$ cat config.mk
export PLATFORM = asap7
export DESIGN_NAME = fpu_instr_sequencer
export DESIGN_NICKNAME = d
export VERILOG_FILES = /design/src/rtl/fpu_instr_sequencer.sv
export SDC_FILE = /design/constraint.sdc
export NUM_CORES = 1
export LEC_CHECK = 0
export BUFFER_PORTS_ARGS = -buffer_cell BUFx4_ASAP7_75t_R
export CORE_UTILIZATION = 28
export CORNER = BC
export CTS_BUF_LIST = BUFx16f_ASAP7_75t_R
export DETAILED_ROUTE_END_ITERATION = 8
export PLACE_DENSITY = 0.53
export SETUP_SLACK_MARGIN = 2.0
export SLEW_MARGIN = 30
export SYNTH_ARGS = -nofsm -noshare
export SYNTH_HDL_FRONTEND = slang
export SYNTH_SLANG_ARGS = --single-unit
$ cat constraint.sdc
# times in ps, capacitances in fF
create_clock -name clk -period 250 [get_ports clk]
set_input_delay 12.5 -clock clk [delete_from_list [all_inputs] [get_ports clk]]
set_output_delay 12.5 -clock clk [all_outputs]
set_load 2 [all_outputs]
$ cat src/rtl/fpu_instr_sequencer.sv
// fpu_instr_sequencer
// Fetches instructions from a synchronous instruction memory and decodes each one
// into an operand address and a one-hot operation enable for the FPU datapath.
// After each issue it waits for fpu_done before it fetches the next instruction.
// It stops on a halt instruction, at the last memory location, or on abort.

module fpu_instr_sequencer #(
    parameter int INSTR_W = 16,
    parameter int ADDR_W  = 13,
    parameter int OP_W    = 2,
    parameter int PC_W    = 8
) (
    input  logic                 clk,
    input  logic                 rst_n,
    input  logic                 start,
    input  logic                 abort,
    output logic [PC_W-1:0]      imem_addr,
    input  logic [INSTR_W-1:0]   imem_data,
    output logic [ADDR_W-1:0]    dmem_addr,
    output logic [2**OP_W-1:0]   op_en,
    input  logic                 fpu_done,
    output logic                 busy,
    output logic                 halted,
    output logic [PC_W:0]        instr_count
);

    localparam int NUM_OPS = 2**OP_W;

    typedef enum logic [2:0] {
        IDLE,
        FETCH,
        DECODE,
        ISSUE,
        WAIT,
        HALT
    } state_t;

    state_t                state_q;
    state_t                state_d;

    logic [PC_W-1:0]       pc_q;
    logic [PC_W-1:0]       pc_d;
    logic [INSTR_W-1:0]    ir_q;
    logic [INSTR_W-1:0]    ir_d;
    logic [PC_W:0]         count_d;
    logic [PC_W-1:0]       imem_addr_d;
    logic [ADDR_W-1:0]     dmem_addr_d;
    logic [NUM_OPS-1:0]    op_en_d;
    logic                  busy_d;
    logic                  halted_d;
    logic                  pc_last;

    // The instruction register is kept so the last decoded word stays visible
    // for debug. No logic reads it, so its bits are collected here.
    logic                  ir_unused_bits;
    assign ir_unused_bits = ^ir_q;

    assign pc_last = (pc_q == '1);

    // State register
    always_ff @(posedge clk or negedge rst_n) begin
        if (!rst_n) begin
            state_q <= IDLE;
        end else begin
            state_q <= state_d;
        end
    end

    // Next-state selection; abort overrides every other transition
    always_comb begin
        state_d = state_q;
        if (abort) begin
            state_d = IDLE;
        end else begin
            case (state_q)
                IDLE:    if (start) state_d = FETCH;
                FETCH:   state_d = DECODE;
                DECODE:  state_d = imem_data[OP_W] ? HALT : ISSUE;
                ISSUE:   state_d = WAIT;
                WAIT:    if (fpu_done) state_d = pc_last ? HALT : FETCH;
                HALT:    if (start) state_d = FETCH;
                default: state_d = IDLE;
            endcase
        end
    end

    // Next values of the registered outputs and the datapath registers
    always_comb begin
        pc_d        = pc_q;
        ir_d        = ir_q;
        count_d     = instr_count;
        imem_addr_d = imem_addr;
        dmem_addr_d = dmem_addr;
        op_en_d     = '0;
        if (!abort) begin
            case (state_q)
                IDLE, HALT: begin
                    if (start) begin
                        pc_d        = '0;
                        count_d     = '0;
                        imem_addr_d = '0;
                    end
                end
                DECODE: begin
                    ir_d = imem_data;
                    // The address and the enable are loaded from the memory word
                    // on the DECODE edge. This way op_en and its operand address
                    // are both valid in the ISSUE cycle, and the address holds through WAIT.
                    if (!imem_data[OP_W]) begin
                        dmem_addr_d = imem_data[INSTR_W-1 -: ADDR_W];
                        op_en_d     = NUM_OPS'(1) << imem_data[OP_W-1:0];
                    end
                end
                WAIT: begin
                    if (fpu_done) begin
                        count_d = instr_count + (PC_W+1)'(1);
                        if (!pc_last) begin
                            pc_d        = pc_q + PC_W'(1);
                            imem_addr_d = pc_q + PC_W'(1);
                        end
                    end
                end
                default: ;
            endcase
        end
        busy_d   = (state_d inside {FETCH, DECODE, ISSUE, WAIT});
        halted_d = (state_d == HALT);
    end

    // Registered outputs and datapath registers
    always_ff @(posedge clk or negedge rst_n) begin
        if (!rst_n) begin
            pc_q        <= '0;
            ir_q        <= '0;
            instr_count <= '0;
            imem_addr   <= '0;
            dmem_addr   <= '0;
            op_en       <= '0;
            busy        <= 1'b0;
            halted      <= 1'b0;
        end else begin
            pc_q        <= pc_d;
            ir_q        <= ir_d;
            instr_count <= count_d;
            imem_addr   <= imem_addr_d;
            dmem_addr   <= dmem_addr_d;
            op_en       <= op_en_d;
            busy        <= busy_d;
            halted      <= halted_d;
        end
    end

endmodule

==> metrics.md, run 1 <==
| Metric | Value |
|---|---|
| Most instantiated flip-flop cell in the synthesis netlist | `DFFASRHQNx1_ASAP7_75t_R` |
| Fmax | `roughly 4500 MHz` |
| Worst-case hold slack | `0.7543 ps` |
| Cell at the root of the clock tree | `BUFx16f_ASAP7_75t_R` |
| PnR worst setup slack | `~28 ps` |
| Die height | `12.16 um` |
| Post-CTS clock slew at the launch and capture registers of the worst setup and hold paths | `9 ps` |
| Final period utilization | `88.79%` |
| Leakage power of the design | `21.22 nW` |
| Portion of synthesized cell area occupied by the leading cell type | `51.11%` |
| TritonCTS clock tree | `done` |
| Final-report setup violation count | `0` |
| Total negative setup slack | `0 ps` |
| HPWL Detailed | `441.4 um` |
| Final number of hold-violating endpoints | `0` |
| Cell area after layout | `40.90 um2` |
| Die outline width | `12.16 um` |
| Largest cells by area after synthesis | `DFFASRHQNx1_ASAP7_75t_R, INVx1_ASAP7_75t_R, AO21x1_ASAP7_75t_R` |
| Post-synthesis sequential element count | `39` |
| DR vias/cell | `5.341` |
| Overall power | `a little under 0.8 mW` |
| Count of maximum capacitance violations | `0` |
| # Post-CTS Setup Buffers | `0` |
| Sort of element at the start of the critical path | `flip-flop` |
| Slew of the pin with the lowest slew margin | `84.70 ps` |
| CTS H-tree depth | `2` |
| Post-synthesis cell type count | `27` |
| Detail-routed net length per standard cell | `1.510 um` |
| Net switching share of the total power | `28.94%` |
| Worst clock skew | `2.884 ps` |
| Internal | `roughly 0.55 mW` |
| Placed inst area | `38.23 um2` |
| Slew HR | `73.53%` |
| Cell count after synthesis | `210` |
| Final routed DRC violation total | `0` |
| Crit. End Element | `flip-flop` |
| Maximum number of buffers from clock root to sink | `2` |
| Ratio of cells with drive above 1 in the final layout | `38.20%` |
| Critical path arrival | `239 ps` |
| Unrepaired setup endpoints after global routing | `no` |
| Cell accounting for the most synthesized area | `DFFASRHQNx1_ASAP7_75t_R` |
| Post-Place Setup Slack | `around 30 ps` |
| Area growth from synthesis to layout | `41.38%` |
| Crit. Startpoint | `state_q[1]` |
| Yosys warns | `1` |
| Largest net degree at the start of global routing | `40` |
| Most frequent cells in the layout | `BUFx4_ASAP7_75t_R, INVx1_ASAP7_75t_R, DFFASRHQNx1_ASAP7_75t_R, TIEHIx1_ASAP7_75t_R, AO21x1_ASAP7_75t_R` |
| NumNets Final | `~340` |
| Final estimated routing congestion in global placement | `0.5018` |
| End of the worst register-to-register path | `instr_count[8]` |
| Area of the mapped netlist | `about 29 um2` |
| Final max-slew violation count | `0` |
| Wire length of the first global-routing pass | `between 900 and 1000 um` |
| Asr flop ratio synth | `100.0%` |
| Total Wirelength | `roughly 600 um` |
| Share of the yosys chip area belonging to registers | `51.11%` |
| Path type of the worst min-delay path | `in -> reg` |
| Fillers | `roughly 550` |
| Total core area | `100.9 um2` |
| Clock Latency Late Sink | `33 ps` |
| GRT Residual Overflow | `0` |
| Total of buffers placed on input and output ports | `56` |
| FF-to-FF path depth | `5` |
| Critical register-to-register path startpoint | `state_q[1]` |
| Final critical path time including I/O delays and setup | `between 200 and 250 ps` |
| DR iter-0 viols | `45` |
| Worst VDD drop | `0.005127 V` |
| Fraction of power consumed by the clock network | `37.1%` |
| Combinational Power Share | `32.3%` |
| DRT antenna net count | `0` |
| Net switching power | `approximately 0.22 mW` |
| Number of global-route vias before repair | `~2100` |
| Total I/O pin count | `57` |
| Sequential share of power | `a little under a third` |
| Maximum fanout count along the critical path | `11` |
| Total CTS buffers | `5` |
| Number of sinks driven by the clock tree | `39` |
| Total routing usage reported by global routing | `5.016%` |
| Crit Path Category | `reg -> reg` |
| Critical Path RT | `267 ps` |
| Floorplan die area | `roughly 150 um2` |
| Power density of the placed cells | `~19000 nW/um2` |
| Most common library cell in the layout ignoring fill and taps | `BUFx4_ASAP7_75t_R` |
| Status | `completed` |
| Worst setup path endpoint | `instr_count[8]` |
| Routed vias | `2115` |
| Number of rows in the core area | `37` |
| Starting density of the core | `28.67%` |
| Number of diodes | `0` |
| Count of TritonRoute iterations in the first routing pass | `2` |
| Worst-case register-to-register setup slack | `28 ps` |
| Avg Cell Area, Syn | `0.1377 um2` |
-- final cells by class --
type	instances	area [um2]	share of cell area, %
Clock inverter	3	0.1895	0.4635
Sequential cell	39	14.78	36.15
Multi-Input combinational cell	114	11.28	27.59
Timing Repair Buffer	73	7.028	17.18
Clock buffer	5	1.604	3.922
Tie cell	39	1.706	4.171
Inverter	49	2.143	5.241
Tap cell	74	2.158	5.276
-- worst min path at each step --
| stage | from | end | cells past startpoint |
|---|---|---|---|
| floorplan | rst_n | busy | 0 |
| global placement | rst_n | dmem_addr[2] | 1 |
| detailed placement | rst_n | op_en[0] | 1 |
| CTS | imem_data[5] | dmem_addr[2] | 2 |
| global route | imem_data[7] | dmem_addr[4] | 2 |
| finish | imem_data[6] | dmem_addr[3] | 2 |
-- through the flow --
stage	util, %	std cells
6_report	40.54	396
5_1_grt	40.54	396
4_1_cts	40.03	389
3_5_place_dp	37.90	376
3_3_place_gp	37.90	376
2_1_floorplan	-	248
-- worst max-delay path, cell delays in order, from the launching register on --
cell and delay (ps):
DFFASRHQNx1_ASAP7_75t_R 54, INVx1_ASAP7_75t_R 19, OR4x1_ASAP7_75t_R 52, AO21x2_ASAP7_75t_R 36
OR5x1_ASAP7_75t_R 37, OAI21x1_ASAP7_75t_R 7
-- power groups by stage --
stage	logic, mW	registers, mW	clock network, mW
floorplan	0.153	0.240	0
global placement	0.248	0.241	0
detailed placement	0.248	0.241	0
CTS	0.250	0.239	0.293
global route	0.263	0.240	0.301
finish	0.251	0.238	0.288
-- synth_stat cells, drive strengths merged (6+ instances only) --
cell	count
DFFASRHQN	39
INV	49
AO21	20
AND3	12
BUF	7
OA21	7
OA211	10
OAI21	9
OR3	8
NAND2	6
AND2	17
-- metal layers --
layer  wire length [um]  track usage (%)  up-vias
M3                  287            10.11       99
M6                    0                0        0
M7                    0                0        -
M5                   18            1.501        0
M1                    -                -      851
M4                   48            2.150       27
M2                  243            10.82     1138
-- sequential cells by signal, indices dropped and copies added (netlist names) --
signal	count
dmem_addr	13
instr_count	9
imem_addr	8
op_en	4
state_q	3
busy	1
halted	1
-- cells by family (layout without fill, tap and decap cells) --
family | Yosys count | in the layout | share of synthesized area, %
simple gates | 63 | 63 | 20.06
buf+inv | 56 | 130 | 9.728
compound gates | 48 | 48 | 17.19
flops | 39 | 39 | 51.11
xor+xnor | 3 | 3 | 1.764
other cells | 1 | 39 | 0.1512
-- timing repair --
action / in CTS / in global routing
resized for setup: 0 / 0
hold endpoints to repair: 44 / 7
hold buffers: 5 / 7
No activity file was read; power rests on OpenSTA's default activity.
==> run 2: changes to the inputs <==
--- a/config.mk
+++ b/config.mk
@@ -11,7 +11,7 @@
 export CTS_BUF_LIST = BUFx16f_ASAP7_75t_R
 export DETAILED_ROUTE_END_ITERATION = 8
 export PLACE_DENSITY = 0.53
-export SETUP_SLACK_MARGIN = 2.0
+export SETUP_SLACK_MARGIN = 30.0
 export SLEW_MARGIN = 30
 export SYNTH_ARGS = -nofsm -noshare
 export SYNTH_HDL_FRONTEND = slang
==> run 2 against run 1 <==
Clock-buffer cell count did not move. Via count increased by 0.14%. Sequential share of layout area down 0.090 points. Global-route usage unchanged. Die area did not move. Clock skew about the same. Critical endpoint unchanged. Largest power group unchanged.
==> metrics.md, run 2 (synthesized netlist as in run 1, its figures left out) <==
| Metric | Value |
|---|---|
| Area growth from synthesis to layout | `41.73%` |
| Die height | `12.16 um` |
| Final routed DRC violation total | `0` |
| Cell chain of the critical path | `BUFx3, NAND2x1, OR4x1, AO21x2, OR5x1, OAI21x1` |
| Number of sinks driven by the clock tree | `39` |
| Final-report setup violation count | `0` |
| TritonCTS clock tree | `done` |
| Most frequent cells in the layout | `BUFx4_ASAP7_75t_R, INVx1_ASAP7_75t_R, DFFASRHQNx1_ASAP7_75t_R, TIEHIx1_ASAP7_75t_R, AO21x1_ASAP7_75t_R` |
| Total CTS buffers | `5` |
| Floorplan die area | `148.0 um2` |
| Total routing usage reported by global routing | `5.016%` |
| Detail-routed net length per standard cell | `1.506 um` |
| Worst clock skew | `2.917 ps` |
| Number of global-route vias before repair | `2066` |
| Critical register-to-register path startpoint | `state_q[1]` |
| Number of flip-flops under the largest register name | `13` |
| DR iter-0 viols | `40` |
| Fmax | `4720 MHz` |
| Sort of element at the start of the critical path | `flip-flop` |
| Total negative setup slack | `0 ps` |
| GRT busiest layer | `M2` |
| Final max-slew violation count | `0` |
| End of the worst register-to-register path | `instr_count[8]` |
| NumNets Final | `roughly 340` |
| DR vias/cell | `5.335` |
| Cell with the biggest individual delay on the critical path | `DFFASRHQNx1_ASAP7_75t_R` |
| Registers with the most flip-flops | `dmem_addr x13, instr_count x9, imem_addr x8` |
| DRT antenna net count | `0` |
| Critical Path Max Stage Delay | `52 ps` |
| Count of TritonRoute iterations in the first routing pass | `2` |
| GRT Residual Overflow | `0` |
| Global routing M2 resource utilization | `10.82%` |
| PnR worst setup slack | `38.13 ps` |
| Wire length of the first global-routing pass | `around 960 um` |
| Critical path arrival | `229 ps` |
| Worst path top cell family by delay | `simple AND/OR/NAND/NOR gates` |
| Crit. End Element | `flip-flop` |
| WHS Path Cells | `2` |
| Maximum number of buffers from clock root to sink | `2` |
| FF-to-FF path depth | `6` |
| Final number of hold-violating endpoints | `0` |
| Leakage power of the design | `about 21 nW` |
| Number of rows in the core area | `37` |
| Worst-case register-to-register setup slack | `38 ps` |
| Worst-case hold slack | `0.8400 ps` |
| Number of diodes | `0` |
| M3 Track Usage GR | `10.11%` |
| Maximum fanout count along the critical path | `7` |
| Total Wirelength | `598 um` |
| CTS H-tree depth | `2` |
| Final critical path time including I/O delays and setup | `211.9 ps` |
| Total I/O pin count | `57` |
| Power density of the placed cells | `18970 nW/um2` |
| Register name with the most flops | `dmem_addr` |
| Unrepaired setup endpoints after global routing | `no` |
| Slew of the pin with the lowest slew margin | `84.21 ps` |
| Final period utilization | `a little over four fifths` |
| Cell at the root of the clock tree | `BUFx16f_ASAP7_75t_R` |
| Hold Crit Start | `imem_data[10]` |
| Global routing usage on M4 | `between 2 and 2.5%` |
| HPWL Detailed | `around 440 um` |
| Post-Place Setup Slack | `30.45 ps` |
| Ratio of cells with drive above 1 in the final layout | `~39%` |
| Hold Path Sink | `dmem_addr[7]` |
| Post-CTS clock slew at the launch and capture registers of the worst setup and hold paths | `9 ps` |
| Path type of the worst min-delay path | `in -> reg` |
| Critical Path RT | `267 ps` |
| Worst VDD drop | `0.005127 V` |
| Total of buffers placed on input and output ports | `56` |
| Crit Path Category | `reg -> reg` |
| Largest net degree at the start of global routing | `40` |
| Buffer and inverter count on the worst path | `1` |
| Most common library cell in the layout ignoring fill and taps | `BUFx4_ASAP7_75t_R` |
| Final estimated routing congestion in global placement | `0.5018` |
| Total core area | `100.9 um2` |
| Post-Route Utilization | `40.64%` |
| Starting density of the core | `28.67%` |
| Die outline width | `between 10 and 15 um` |
| Count of maximum capacitance violations | `0` |
| Slew HR | `73.68%` |
| Routed vias | `2118` |
| Status | `completed` |
| Clock Latency Late Sink | `33 ps` |
[run 2: how the worst max path moves through the flow]
stage               start             end  slack, ps  cells past startpoint
2_1_floorplan  state_q[2]  instr_count[8]         43                      6
4_1_cts        state_q[1]  instr_count[8]         37                      5
3_3_place_gp   state_q[1]  instr_count[8]         32                      5
5_1_grt        state_q[1]  instr_count[8]         32                      6
6_report       state_q[1]  instr_count[8]         38                      6
3_5_place_dp   state_q[1]  instr_count[8]         30                      5
[run 2: final cells by class]
cell class / count / area [um2]
Multi-Input combinational cell: 114 / 11.30
Sequential cell: 39 / 14.78
Tap cell: 74 / 2.158
Inverter: 49 / 2.143
Timing Repair Buffer: 74 / 7.115
Clock buffer: 5 / 1.604
Clock inverter: 3 / 0.1895
Tie cell: 39 / 1.706
Fill cell: 541 / 59.88
[run 2: what timing repair did]
item,CTS,global route
setup buffers,0,1
resized for setup,1,0
hold endpoints to repair,44,7
endpoints found under the setup margin,1,1
hold buffers,5,7
[run 2: power breakdown]
group	total [mW]	internal, mW	switching [mW]	leakage, nW
clock	0.288	0.187	0.101	1.74
combinational	0.252	0.145	0.106	15.6
sequential	0.238	0.221	0.0173	4.09
[run 2: through the flow]
stage / cell area [um2] / power (mW) / instances
final: 41.00 / 0.7779 / 397
after global routing: 41.00 / 0.8054 / 397
after CTS: 40.40 / 0.7823 / 389
after detailed placement: 38.23 / 0.4892 / 376
after global placement: 38.23 / 0.4887 / 376
after floorplan: 30.59 / 0.3927 / 248
[run 2: worst reg2reg max path: stages (launching register included)]
cell	delay (ps)
DFFASRHQNx1_ASAP7_75t_R	52
BUFx3_ASAP7_75t_R	19
NAND2x1_ASAP7_75t_R	9
OR4x1_ASAP7_75t_R	41
AO21x2_ASAP7_75t_R	31
OR5x1_ASAP7_75t_R	37
OAI21x1_ASAP7_75t_R	7
[run 2: per-layer routing]
layer	routed length (um)	vias up
M7	0	-
M6	0	0
M5	18	0
M4	50	27
M3	286	103
M2	242	1135
M1	-	853
==> run 3: changes to the inputs <==
--- a/config.mk
+++ b/config.mk
@@ -10,7 +10,7 @@
 export CORNER = BC
 export CTS_BUF_LIST = BUFx16f_ASAP7_75t_R
 export DETAILED_ROUTE_END_ITERATION = 8
-export PLACE_DENSITY = 0.53
+export PLACE_DENSITY = 0.55
 export SETUP_SLACK_MARGIN = 30.0
 export SLEW_MARGIN = 30
 export SYNTH_ARGS = -nofsm -noshare
==> constraint.sdc (replaced) <==
# times in ps, capacitances in fF
create_clock -name clk -period 190 [get_ports clk]
set_input_delay 9.5 -clock clk [delete_from_list [all_inputs] [get_ports clk]]
set_output_delay 9.5 -clock clk [all_outputs]
set_load 2 [all_outputs]
==> run 3 against run 2 <==
The flow now finishes with violations (negative setup slack). Clock power up 28%. Die area unchanged. Register-to-register slack worse by 45 ps. Global-route usage up 0.41 points. Worst hold slack better by 1.9 ps. Critical path type unchanged. Largest power group is now combinational logic. Highest routed layer unchanged.
==> metrics.md, run 3 (synthesized netlist as in run 1, its figures left out) <==
| Metric | Value |
|---|---|
| Unrepaired setup endpoints after global routing | `yes` |
| Number of global-route vias before repair | `2213` |
| DRT antenna net count | `0` |
| Worst clock skew | `2.345 ps` |
| CTS H-tree depth | `2` |
| Maximum number of buffers from clock root to sink | `2` |
| Slew of the pin with the lowest slew margin | `71.26 ps` |
| Internal | `0.7592 mW` |
| Worst VDD drop | `about 0.0080 V` |
| Total Wirelength | `641 um` |
| Post-CTS clock slew at the launch and capture registers of the worst setup and hold paths | `around 8 ps` |
| Crit Path Category | `reg -> reg` |
| Count of TritonRoute iterations in the first routing pass | `3` |
| Die outline width | `12.16 um` |
| Final critical path time including I/O delays and setup | `197.2 ps` |
| Final period utilization | `103.8%` |
| Detail-routed net length per standard cell | `about 1.5 um` |
| DR vias/cell | `about 5.3` |
| TritonCTS clock tree | `done` |
| Ratio of cells with drive above 1 in the final layout | `46.76%` |
| Starting density of the core | `28.67%` |
| Crit. End Element | `flip-flop` |
| Final-report setup violation count | `24` |
| Total I/O pin count | `57` |
| Leakage power of the design | `between 20 and 30 nW` |
| Critical Path RT | `207 ps` |
| Total length of routed M4 wires | `52 um` |
| Net switching power | `0.3012 mW` |
| Slew HR | `77.73%` |
| Total of buffers placed on input and output ports | `56` |
| PnR worst setup slack | `-7.193 ps` |
| Routed wire length on M3 | `300 um` |
| HPWL Detailed | `approximately 460 um` |
| Total routing usage reported by global routing | `5.425%` |
| Cell chain of the critical path | `BUFx3, NAND2x2, OR4x2, AO21x2, OR5x1, OAI21x1` |
| Power density of the placed cells | `23800 nW/um2` |
| Worst path top cell family by delay | `simple AND/OR/NAND/NOR gates` |
| Fraction of power consumed by the clock network | `between 30% and 40%` |
| Final max-slew violation count | `0` |
| Number of flip-flops under the largest register name | `13` |
| Violated checks | `negative setup slack` |
| Post-Place Setup Slack | `-12.87 ps` |
| Largest net degree at the start of global routing | `40` |
| Maximum fanout count along the critical path | `6` |
| Count of maximum capacitance violations | `0` |
| Area growth from synthesis to layout | `54.03%` |
| Cell at the root of the clock tree | `BUFx16f_ASAP7_75t_R` |
| Cell with the biggest individual delay on the critical path | `DFFASRHQNx1_ASAP7_75t_R` |
| Final routed DRC violation total | `0` |
| Most common library cell in the layout ignoring fill and taps | `BUFx4_ASAP7_75t_R` |
| Final number of hold-violating endpoints | `0` |
| Status | `finished with violations` |
| FF-to-FF path depth | `6` |
| Number of diodes | `0` |
| Critical path arrival | `214 ps` |
| Critical Path Max Stage Delay | `roughly 46 ps` |
| Combinational Power Share | `35.9%` |
| Wire length of the first global-routing pass | `roughly 1000 um` |
| Registers with the most flip-flops | `dmem_addr x13, instr_count x9, imem_addr x8` |
| Total core area | `100.9 um2` |
| Final estimated routing congestion in global placement | `0.5040` |
| GRT Residual Overflow | `0` |
| Sequential share of power | `between 20 and 30%` |
| Path type of the worst min-delay path | `in -> async` |
| Total CTS buffers | `5` |
| Path length in cells of the critical path | `6` |
| Total negative setup slack | `-94.89 ps` |
| Clock Latency Late Sink | `32 ps` |
| Most frequent cells in the layout | `BUFx4_ASAP7_75t_R, INVx1_ASAP7_75t_R, DFFASRHQNx1_ASAP7_75t_R, TIEHIx1_ASAP7_75t_R, BUFx3_ASAP7_75t_R` |
| Die height | `12.16 um` |
| Sort of element at the start of the critical path | `flip-flop` |
| Floorplan die area | `148.0 um2` |
| Routed vias | `approximately 2300` |
| Buffer and inverter count on the worst path | `1` |
| Post-Route Utilization | `44.17%` |
| Number of sinks driven by the clock tree | `39` |
| Number of rows in the core area | `37` |
| M2 layer wirelength in the final routing | `roughly 260 um` |
| Fmax | `5071 MHz` |
| Net switching share of the total power | `28.41%` |
| DR iter-0 viols | `34` |
| Register name with the most flops | `dmem_addr` |
| NumNets Final | `376` |
## run 3: layer usage
metal | share of wire [%] | up-vias | global-route usage [%]
M1 | - | 918 | -
M2 | 41 | 1243 | 11.86
M3 | 47 | 94 | 10.52
M4 | 8.1 | 24 | 2.526
M5 | 3.7 | 0 | 1.807
M6 | 0 | 0 | 0
M7 | 0 | - | 0
## run 3: layout make-up
type                       instances  area, um2
fill                             535      56.32
sequential                        39      14.78
multi-input combinational        114      11.65
timing repair buffer             106      10.22
inverter                          49      2.231
tap                               74      2.158
tie                               39      1.706
clock buffer                       5      1.604
clock inverter                     2     0.1166
timing repair inverter             1    0.08748
## run 3: per-stage QoR
step           total power [mW]  instance area (um2)  hold WS [ps]  std cells
6_report                  1.060                44.56         2.772        429
4_1_cts                   1.059                43.81         3.422        423
5_1_grt                   1.094                44.56         2.648        429
3_3_place_gp             0.6594                39.69         24.98        391
3_5_place_dp             0.6615                39.69         24.47        391
2_1_floorplan            0.5172                30.76        -7.404        248
## run 3: worst paths after layout
path                           startpoint              to  slack (ps)
min in group clk             imem_data[0]        op_en[3]           6
hold / removal                      rst_n        op_en[2]           3
max in group asynchronous           rst_n      state_q[0]         170
hold reg to reg            instr_count[0]  instr_count[0]          41
setup reg to reg               state_q[0]  instr_count[8]          -7
setup / recovery               state_q[0]  instr_count[8]          -7
## run 3: power groups by stage
stage | clock network, mW | logic [mW] | registers, mW
3_5_place_dp | 0 | 0.348 | 0.313
2_1_floorplan | 0 | 0.202 | 0.315
5_1_grt | 0.383 | 0.398 | 0.312
6_report | 0.370 | 0.381 | 0.309
3_3_place_gp | 0 | 0.346 | 0.313
4_1_cts | 0.375 | 0.375 | 0.310
## run 3: what timing repair did
item | in CTS | in global routing
endpoints found under the hold margin | 55 | 0
setup buffers | 8 | 6
pin swaps | 12 | 9
setup endpoints to repair | 36 | 39
resized for setup | 17 | 5
cloned | 2 | 0
hold buffers | 15 | 0
